## config.mk

```make
export PLATFORM = ihp-sg13g2
export DESIGN_NAME = ddr3_cpu_cmd_gen_flat
export DESIGN_NICKNAME = d
export VERILOG_FILES = /design/src/rtl/ddr3_cpu_cmd_gen_if.sv /design/src/rtl/ddr3_cpu_cmd_gen.sv /design/src/flat_wrapper.sv
export SDC_FILE = /design/constraint.sdc
export NUM_CORES = 1
export LEC_CHECK = 0
export BUFFER_PORTS_ARGS = -buffer_cell sg13g2_buf_2
export CORE_MARGIN = 35
export CORE_UTILIZATION = 32
export DETAILED_ROUTE_END_ITERATION = 7
export SLEW_MARGIN = 20
export SYNTH_ARGS = -nofsm -noshare
export SYNTH_HDL_FRONTEND = slang
export SYNTH_SLANG_ARGS = --single-unit
```

## constraint.sdc

```tcl
create_clock -name cpu_clk -period 1.8 [get_ports cpu_clk]
set_input_delay 0.36 -clock cpu_clk [delete_from_list [all_inputs] [get_ports cpu_clk]]
set_output_delay 0.36 -clock cpu_clk [all_outputs]
set_load 0.05 [all_outputs]
```

## src/rtl/ddr3_cpu_cmd_gen_if.sv

```systemverilog
`timescale 1ns/1ps
// ddr3_cpu_cmd_gen_if: request handshake and DDR3 command bus between the
// CPU request logic (master) and the command generator (slave).
interface ddr3_cpu_cmd_gen_if;
    logic        req_valid;
    logic        req_ready;
    logic        req_we;
    logic [2:0]  req_bank;
    logic [14:0] req_row;
    logic [9:0]  req_col;
    logic        done;
    logic        CS_N;
    logic        RAS_N;
    logic        CAS_N;
    logic        WE_N;
    logic [14:0] ADDR;
    logic [2:0]  BA;

    modport master (
        output req_valid, req_we, req_bank, req_row, req_col,
        input  req_ready, done, CS_N, RAS_N, CAS_N, WE_N, ADDR, BA
    );

    modport slave (
        input  req_valid, req_we, req_bank, req_row, req_col,
        output req_ready, done, CS_N, RAS_N, CAS_N, WE_N, ADDR, BA
    );
endinterface

```

## src/rtl/ddr3_cpu_cmd_gen.sv

```systemverilog
`timescale 1ns/1ps
// ddr3_cpu_cmd_gen: turns single CPU read/write requests into timed one-cycle
// DDR3 commands (init NOP wait + MRS, ACT, RD/WR, PRE, periodic REF).
// Optional feature macro: DDR3_OPEN_PAGE_EN selects the open-row policy;
// when undefined every access is closed-page with auto-precharge.
module ddr3_cpu_cmd_gen #(
    parameter int T_INIT = 8,
    parameter int T_RCD  = 4,
    parameter int T_RP   = 4,
    parameter int T_RFC  = 8,
    parameter int T_REFI = 64
) (
    input logic               cpu_clk,
    input logic               RESET_N,
    ddr3_cpu_cmd_gen_if.slave bus
);

    localparam logic [3:0] CMD_MRS = 4'b0000;
    localparam logic [3:0] CMD_REF = 4'b0001;
    localparam logic [3:0] CMD_ACT = 4'b0011;
    localparam logic [3:0] CMD_WR  = 4'b0100;
    localparam logic [3:0] CMD_RD  = 4'b0101;
    localparam logic [3:0] CMD_NOP = 4'b0111;

    localparam int CW  = 16;
    localparam int RFW = $clog2(T_REFI + 1);

`ifdef DDR3_OPEN_PAGE_EN
    localparam logic [3:0] CMD_PRE = 4'b0010;
    localparam logic       A10     = 1'b0;
    localparam int         RW_TAIL = 1;
    localparam logic [CW-1:0] L_RP = CW'(T_RP);
`else
    localparam logic       A10     = 1'b1;
    localparam int         RW_TAIL = T_RP;
`endif

    localparam logic [CW-1:0]  L_INIT    = CW'(T_INIT - 1);
    localparam logic [CW-1:0]  L_RCD     = CW'(T_RCD);
    localparam logic [CW-1:0]  L_RFC     = CW'(T_RFC);
    localparam logic [CW-1:0]  L_TAIL    = CW'(RW_TAIL);
    localparam logic [CW-1:0]  L_TAIL_M1 = CW'(RW_TAIL - 1);
    localparam logic [RFW-1:0] L_REFI    = RFW'(T_REFI - 1);

    typedef enum logic [3:0] {
        INIT, MRS, IDLE, ACT, ACT_WAIT, RW, RW_WAIT, PRE, PRE_WAIT, REF, REF_WAIT
    } state_t;

    state_t         state;
    logic [CW-1:0]  cnt;
    logic [3:0]     cmd;
    logic [14:0]    addr;
    logic [2:0]     ba;
    logic           ready;
    logic           done_r;
    logic           lat_we;
    logic [2:0]     lat_bank;
    logic [9:0]     lat_col;
    logic           ref_en;
    logic [RFW-1:0] ref_cnt;
    logic           ref_pending;
    logic           ref_hit;
    logic           ref_due;
`ifdef DDR3_OPEN_PAGE_EN
    logic [14:0]    lat_row;
    logic           open_valid;
    logic [2:0]     open_bank;
    logic [14:0]    open_row;
    logic           pre_ref;
`endif

    assign ref_hit = ref_en && !ref_pending && (ref_cnt == L_REFI);
    assign ref_due = ref_pending || ref_hit;

    assign {bus.CS_N, bus.RAS_N, bus.CAS_N, bus.WE_N} = cmd;
    assign bus.ADDR      = addr;
    assign bus.BA        = ba;
    assign bus.req_ready = ready;
    assign bus.done      = done_r;

    // Refresh interval counter: runs from MRS onwards, raises a sticky request, restarts on REF.
    always_ff @(posedge cpu_clk or negedge RESET_N) begin
        if (!RESET_N) begin
            ref_en      <= 1'b0;
            ref_cnt     <= '0;
            ref_pending <= 1'b0;
        end else begin
            if (state == MRS) ref_en <= 1'b1;
            if (state == REF) begin
                ref_cnt     <= '0;
                ref_pending <= 1'b0;
            end else if (ref_en && !ref_pending) begin
                ref_cnt <= ref_cnt + 1'b1;
                if (ref_hit) ref_pending <= 1'b1;
            end
        end
    end

    // Command sequencer: each edge picks the next state and registers the command for it.
    always_ff @(posedge cpu_clk or negedge RESET_N) begin
        if (!RESET_N) begin
            state    <= INIT;
            cnt      <= '0;
            cmd      <= CMD_NOP;
            addr     <= '0;
            ba       <= '0;
            ready    <= 1'b0;
            done_r   <= 1'b0;
            lat_we   <= 1'b0;
            lat_bank <= '0;
            lat_col  <= '0;
`ifdef DDR3_OPEN_PAGE_EN
            lat_row    <= '0;
            open_valid <= 1'b0;
            open_bank  <= '0;
            open_row   <= '0;
            pre_ref    <= 1'b0;
`endif
        end else begin
            cmd    <= CMD_NOP;
            addr   <= '0;
            ba     <= '0;
            ready  <= 1'b0;
            done_r <= 1'b0;
            case (state)
                INIT: begin
                    if (cnt == L_INIT) begin
                        state <= MRS;
                        cmd   <= CMD_MRS;
                    end else begin
                        cnt <= cnt + 1'b1;
                    end
                end
                MRS: begin
                    state <= IDLE;
                    ready <= !ref_due;
                end
                IDLE: begin
                    if (ref_pending) begin
`ifdef DDR3_OPEN_PAGE_EN
                        if (open_valid) begin
                            state      <= PRE;
                            cnt        <= CW'(1);
                            cmd        <= CMD_PRE;
                            ba         <= open_bank;
                            pre_ref    <= 1'b1;
                            open_valid <= 1'b0;
                        end else begin
                            state <= REF;
                            cnt   <= CW'(1);
                            cmd   <= CMD_REF;
                        end
`else
                        state <= REF;
                        cnt   <= CW'(1);
                        cmd   <= CMD_REF;
`endif
                    end else if (bus.req_valid && ready) begin
                        lat_we   <= bus.req_we;
                        lat_bank <= bus.req_bank;
                        lat_col  <= bus.req_col;
`ifdef DDR3_OPEN_PAGE_EN
                        lat_row  <= bus.req_row;
                        if (open_valid && bus.req_bank == open_bank && bus.req_row == open_row) begin
                            state <= RW;
                            cmd   <= bus.req_we ? CMD_WR : CMD_RD;
                            addr  <= {4'b0000, A10, bus.req_col};
                            ba    <= bus.req_bank;
                        end else if (open_valid) begin
                            state   <= PRE;
                            cnt     <= CW'(1);
                            cmd     <= CMD_PRE;
                            ba      <= open_bank;
                            pre_ref <= 1'b0;
                        end else begin
                            state      <= ACT;
                            cnt        <= CW'(1);
                            cmd        <= CMD_ACT;
                            addr       <= bus.req_row;
                            ba         <= bus.req_bank;
                            open_valid <= 1'b1;
                            open_bank  <= bus.req_bank;
                            open_row   <= bus.req_row;
                        end
`else
                        state <= ACT;
                        cnt   <= CW'(1);
                        cmd   <= CMD_ACT;
                        addr  <= bus.req_row;
                        ba    <= bus.req_bank;
`endif
                    end else begin
                        ready <= !ref_due;
                    end
                end
                ACT, ACT_WAIT: begin
                    if (cnt == L_RCD) begin
                        state <= RW;
                        cmd   <= lat_we ? CMD_WR : CMD_RD;
                        addr  <= {4'b0000, A10, lat_col};
                        ba    <= lat_bank;
                    end else begin
                        state <= ACT_WAIT;
                        cnt   <= cnt + 1'b1;
                    end
                end
                RW: begin
                    state  <= RW_WAIT;
                    cnt    <= CW'(1);
                    done_r <= (RW_TAIL == 1);
                end
                RW_WAIT: begin
                    if (cnt == L_TAIL) begin
                        state <= IDLE;
                        ready <= !ref_due;
                    end else begin
                        cnt    <= cnt + 1'b1;
                        done_r <= (cnt == L_TAIL_M1);
                    end
                end
`ifdef DDR3_OPEN_PAGE_EN
                PRE, PRE_WAIT: begin
                    if (cnt == L_RP) begin
                        cnt <= CW'(1);
                        if (pre_ref) begin
                            state <= REF;
                            cmd   <= CMD_REF;
                        end else begin
                            state      <= ACT;
                            cmd        <= CMD_ACT;
                            addr       <= lat_row;
                            ba         <= lat_bank;
                            open_valid <= 1'b1;
                            open_bank  <= lat_bank;
                            open_row   <= lat_row;
                        end
                    end else begin
                        state <= PRE_WAIT;
                        cnt   <= cnt + 1'b1;
                    end
                end
`endif
                REF, REF_WAIT: begin
                    if (cnt == L_RFC) begin
                        state <= IDLE;
                        ready <= !ref_due;
                    end else begin
                        state <= REF_WAIT;
                        cnt   <= cnt + 1'b1;
                    end
                end
                default: state <= INIT;
            endcase
        end
    end

endmodule
```

## src/flat_wrapper.sv

```systemverilog
// flat-port wrapper written by rule: the top's interface ports become plain ports
module ddr3_cpu_cmd_gen_flat 
#(
    parameter int T_INIT = 8,
    parameter int T_RCD  = 4,
    parameter int T_RP   = 4,
    parameter int T_RFC  = 8,
    parameter int T_REFI = 64
)
  (cpu_clk, RESET_N, bus_req_valid, bus_req_we, bus_req_bank, bus_req_row, bus_req_col, bus_req_ready, bus_done, bus_CS_N, bus_RAS_N, bus_CAS_N, bus_WE_N, bus_ADDR, bus_BA);
  ddr3_cpu_cmd_gen_if bus_i ();
  input logic cpu_clk;
  input logic RESET_N;
  input wire logic [$bits(bus_i.req_valid)-1:0] bus_req_valid;
  input wire logic [$bits(bus_i.req_we)-1:0] bus_req_we;
  input wire logic [$bits(bus_i.req_bank)-1:0] bus_req_bank;
  input wire logic [$bits(bus_i.req_row)-1:0] bus_req_row;
  input wire logic [$bits(bus_i.req_col)-1:0] bus_req_col;
  output wire logic [$bits(bus_i.req_ready)-1:0] bus_req_ready;
  output wire logic [$bits(bus_i.done)-1:0] bus_done;
  output wire logic [$bits(bus_i.CS_N)-1:0] bus_CS_N;
  output wire logic [$bits(bus_i.RAS_N)-1:0] bus_RAS_N;
  output wire logic [$bits(bus_i.CAS_N)-1:0] bus_CAS_N;
  output wire logic [$bits(bus_i.WE_N)-1:0] bus_WE_N;
  output wire logic [$bits(bus_i.ADDR)-1:0] bus_ADDR;
  output wire logic [$bits(bus_i.BA)-1:0] bus_BA;
  assign bus_i.req_valid = bus_req_valid;
  assign bus_i.req_we = bus_req_we;
  assign bus_i.req_bank = bus_req_bank;
  assign bus_i.req_row = bus_req_row;
  assign bus_i.req_col = bus_req_col;
  assign bus_req_ready = bus_i.req_ready;
  assign bus_done = bus_i.done;
  assign bus_CS_N = bus_i.CS_N;
  assign bus_RAS_N = bus_i.RAS_N;
  assign bus_CAS_N = bus_i.CAS_N;
  assign bus_WE_N = bus_i.WE_N;
  assign bus_ADDR = bus_i.ADDR;
  assign bus_BA = bus_i.BA;
  ddr3_cpu_cmd_gen #(.T_INIT(T_INIT), .T_RCD(T_RCD), .T_RP(T_RP), .T_RFC(T_RFC), .T_REFI(T_REFI)) u_core (.cpu_clk(cpu_clk), .RESET_N(RESET_N), .bus(bus_i));
endmodule
```

==> impl_metrics.sql <==
INSERT INTO impl_metrics (metric_group, metric, value, unit) VALUES
('setup_path', 'timing_worst_setup_path_type', 'register to register', ''),
('floorplanning', 'area_of_the_core_region', '17090', 'um2'),
('routing', 'detailroute.wirelength.metal3', '3.973', 'mm'),
('synth', 'synthDominantAreaCellType', 'sg13g2_dfrbpq_1', ''),
('run_status', 'run_status', 'finished, violations left', ''),
('synth', 'synth.yosys.warnings', '1', ''),
('synth', 'post_synth_inst_count', '310', ''),
('routing', 'via_per_inst', '6.005', ''),
('synth', 'seq_area_frac_synth', '57.08', '%'),
('grt', 'first_pass_grt_wire_length', '16.68', 'mm'),
('sta', 'post-route-period-util', '90.26', '%'),
('routing', 'drcViolationCount', '0', ''),
('sta', 'min_period', '1625', 'ps'),
('setup_path', 'reg2reg_to', 'u_core.cnt[13]', ''),
('grt', 'grt_antenna_before_repair', '0', ''),
('power_and_ir_drop', 'p_clk_share', '23.4', '%'),
('clocking', 'cts_root_buf', 'sg13g2_buf_4', ''),
('layout', 'post_route_cells_drive_above_1_share', '19.46', '%'),
('placement', 'io_buffers', '54', ''),
('power_and_ir_drop', 'pwr-share-comb', '23.1', '%'),
('sta', 'skew', '4.898', 'ps'),
('routing', 'metal4_length', '272', 'um'),
('grt', 'grt_start_max_net_pins', '17', ''),
('layout', 'post-route-cell-area', '6668', 'um2'),
('synth', 'synth_cell_type_count', '32', ''),
('layout', 'mostFrequentLayoutCells', '66 x sg13g2_dfrbpq_1, 57 x sg13g2_buf_2, 36 x sg13g2_inv_1', ''),
('setup_path', 'worst_setup_path_end_kind', 'register', ''),
('layout', 'fin_util', '39.02', '%'),
('layout', 'multi_input_area', '2090', 'um2'),
('job', 'timing.max_cap.violations', '0', ''),
('placement', 'placed_cells', '377', ''),
('power_and_ir_drop', 'p_switching', '1.242', 'mW'),
('sta', 'setup_slack', '175.4', 'ps'),
('sta', 'fanout_violations', '1', ''),
('setup_path', 'crit_path_start_kind', 'register', ''),
('placement', 'weighted_congestion_at_the_end_of_routability_driven_global_placement', '0.4882', ''),
('power_and_ir_drop', 'power.total', '4.761', 'mW'),
('power_and_ir_drop', 'total_leakage_power', '686.0', 'nW'),
('floorplanning', 'chipHeight', '203.0', 'um'),
('synth', 'synth_nets', '342', ''),
('sta', 'hold_viol', '0', ''),
('synth', 'synthTopCellsByArea', 'sg13g2_dfrbpq_1 57%, sg13g2_o21ai_1 5.4%, sg13g2_mux2_1 4.5%', ''),
('layout', 'nets', '431', ''),
('floorplanning', 'std_cell_rows', '34', ''),
('run_status', 'failed_checks', 'max-fanout violations', ''),
('floorplanning', 'nWellTaps', '0', ''),
('clocking', 'cts.reportedPaths.clkPinSlew', '30', 'ps'),
('sta', 'final.setup.tns', '0', 'ps'),
('layout', 'ff_latch_area', '3233', 'um2'),
('sta', 'grt_setup_unrepaired', 'false', ''),
('power_and_ir_drop', 'seq_power_share', '53.5', '%'),
('setup_path', 'worstPathArrival', '1820', 'ps'),
('placement', 'dp_hpwl', '8.563', 'mm'),
('min_path', 'hold_path_class', 'input port to register', ''),
('layout', 'stdcell_count', '411', ''),
('grt', 'grt_pass1_vias', '2473', ''),
('layout', 'nFillCells', '1069', ''),
('placement', 'placed_cell_area', '6169', 'um2'),
('synth', 'post_synth_instance_area', '5665', 'um2'),
('grt', 'grt_util_all_layers', '3.587', '%'),
('routing', 'metal2Wirelength', '6.773', 'mm'),
('setup_path', 'reg2reg_slack', '180', 'ps'),
('setup_path', 'worst-endpoint-required', '1990', 'ps'),
('clocking', 'clkSinkCount', '66', ''),
('sta', 'timing.final.setup_violations', '0', ''),
('placement', 'post-place-ws', '107.1', 'ps'),
('routing', 'final_antenna_violating_net_count', '0', ''),
('setup_path', 'critical_path.startpoint', 'u_core.state[3]', ''),
('sta', 'hold_slack', '177.6', 'ps'),
('layout', 'num_antenna_cells', '0', ''),
('setup_path', 'worst-r2r-cell-count', '9', '');
logic make-up after synthesis:
logic type             share of synthesized area (%)
buffers and inverters                          5.894
XOR/XNOR                                       2.050
AO/OA/AOI/OAI                                  10.75
multiplexers                                   4.485
flip-flops                                     57.08
AND/OR/NAND/NOR                                19.60
other                                         0.1281
state kept, by name, summed over array words and instances (netlist names):
register              count
u_core.bus.ADDR          15
u_core.bus.BA             3
u_core.bus.done           1
u_core.bus.req_ready      1
u_core.cmd                3
u_core.cnt               16
u_core.lat_bank           3
u_core.lat_col           10
u_core.lat_we             1
u_core.ref_cnt            7
u_core.ref_en             1
u_core.ref_pending        1
u_core.state              4
Yosys cell counts:
| cell | instances |
|---|---|
| sg13g2_dfrbpq_1 | 66 |
| sg13g2_o21ai_1 | 34 |
| sg13g2_nor2_1 | 30 |
| sg13g2_inv_1 | 22 |
| sg13g2_nand2_1 | 16 |
| sg13g2_a22oi_1 | 14 |
| sg13g2_mux2_1 | 14 |
| sg13g2_a21oi_1 | 12 |
| sg13g2_and2_1 | 11 |
| sg13g2_nand2b_1 | 11 |
| sg13g2_buf_1 | 10 |
| sg13g2_nor2b_1 | 10 |
| sg13g2_nand3_1 | 7 |
| sg13g2_nand3b_1 | 7 |
| sg13g2_nand4_1 | 5 |
| sg13g2_xnor2_1 | 5 |
| sg13g2_buf_8 | 4 |
| sg13g2_nor3_1 | 4 |
| sg13g2_nor4_2 | 4 |
| sg13g2_and3_1 | 3 |
| sg13g2_or2_1 | 3 |
| sg13g2_xor2_1 | 3 |
| sg13g2_a21o_1 | 2 |
| sg13g2_buf_2 | 2 |
| sg13g2_buf_4 | 2 |
| sg13g2_nor4_1 | 2 |
| sg13g2_or4_1 | 2 |
| sg13g2_a221oi_1 | 1 |
| sg13g2_and4_1 | 1 |
| sg13g2_nor2b_2 | 1 |
| sg13g2_or3_1 | 1 |
| sg13g2_tielo | 1 |
worst max-delay path: stages, from the launching register on:
cell and delay (ps):
sg13g2_dfrbpq_1 260, sg13g2_buf_1 140, sg13g2_nor2b_1 140, sg13g2_nand4_1 140, sg13g2_a21oi_1 130, sg13g2_or4_1 150
sg13g2_buf_1 190, sg13g2_buf_2 190, sg13g2_o21ai_1 100, sg13g2_o21ai_1 50
metal layers:
metal   GRT usage, %  vias to the layer above  part of all wire [%]
Metal2         9.940                     1124                    61
Metal1             -                     1299                     -
Metal3         4.870                       45                    36
Metal4       0.07301                        0                   2.5
Metal5             0                        -                     0
power by group through the flow:
stage | clock [mW] | combinational [mW] | sequential (mW)
2_1_floorplan | 0 | 0.831 | 2.61
3_3_place_gp | 0 | 1.06 | 2.56
3_5_place_dp | 0 | 1.09 | 2.57
4_1_cts | 1.14 | 1.10 | 2.54
5_1_grt | 1.20 | 1.22 | 2.57
6_report | 1.12 | 1.10 | 2.55
how the worst min path moves through the flow:
stage	startpoint	end	slack, ps	cells past startpoint
final	bus_req_row[12]	u_core.bus.ADDR[12]	180	2
after global routing	bus_req_row[12]	u_core.bus.ADDR[12]	140	2
after CTS	bus_req_row[12]	u_core.bus.ADDR[12]	160	2
after detailed placement	u_core.ref_en	u_core.ref_en	290	1
after global placement	u_core.ref_en	u_core.ref_en	290	1
after floorplan	u_core.ref_en	u_core.ref_en	270	1
final cells by class:
cell class | count | area share [%]
sequential | 66 | 48.49
tie | 1 | 0.1088
clock buffer | 17 | 5.878
clock inverter | 14 | 1.143
inverter | 22 | 1.796
timing repair buffer | 88 | 11.24
multi-input combinational | 203 | 31.35
repair_timing:
action,CTS,global route
hold buffers,0,0
setup buffers,0,3
gates resized for setup,0,1
setup endpoints to repair,0,8
endpoints found under the hold margin,0,0
Power figures use the tool's default switching activity.
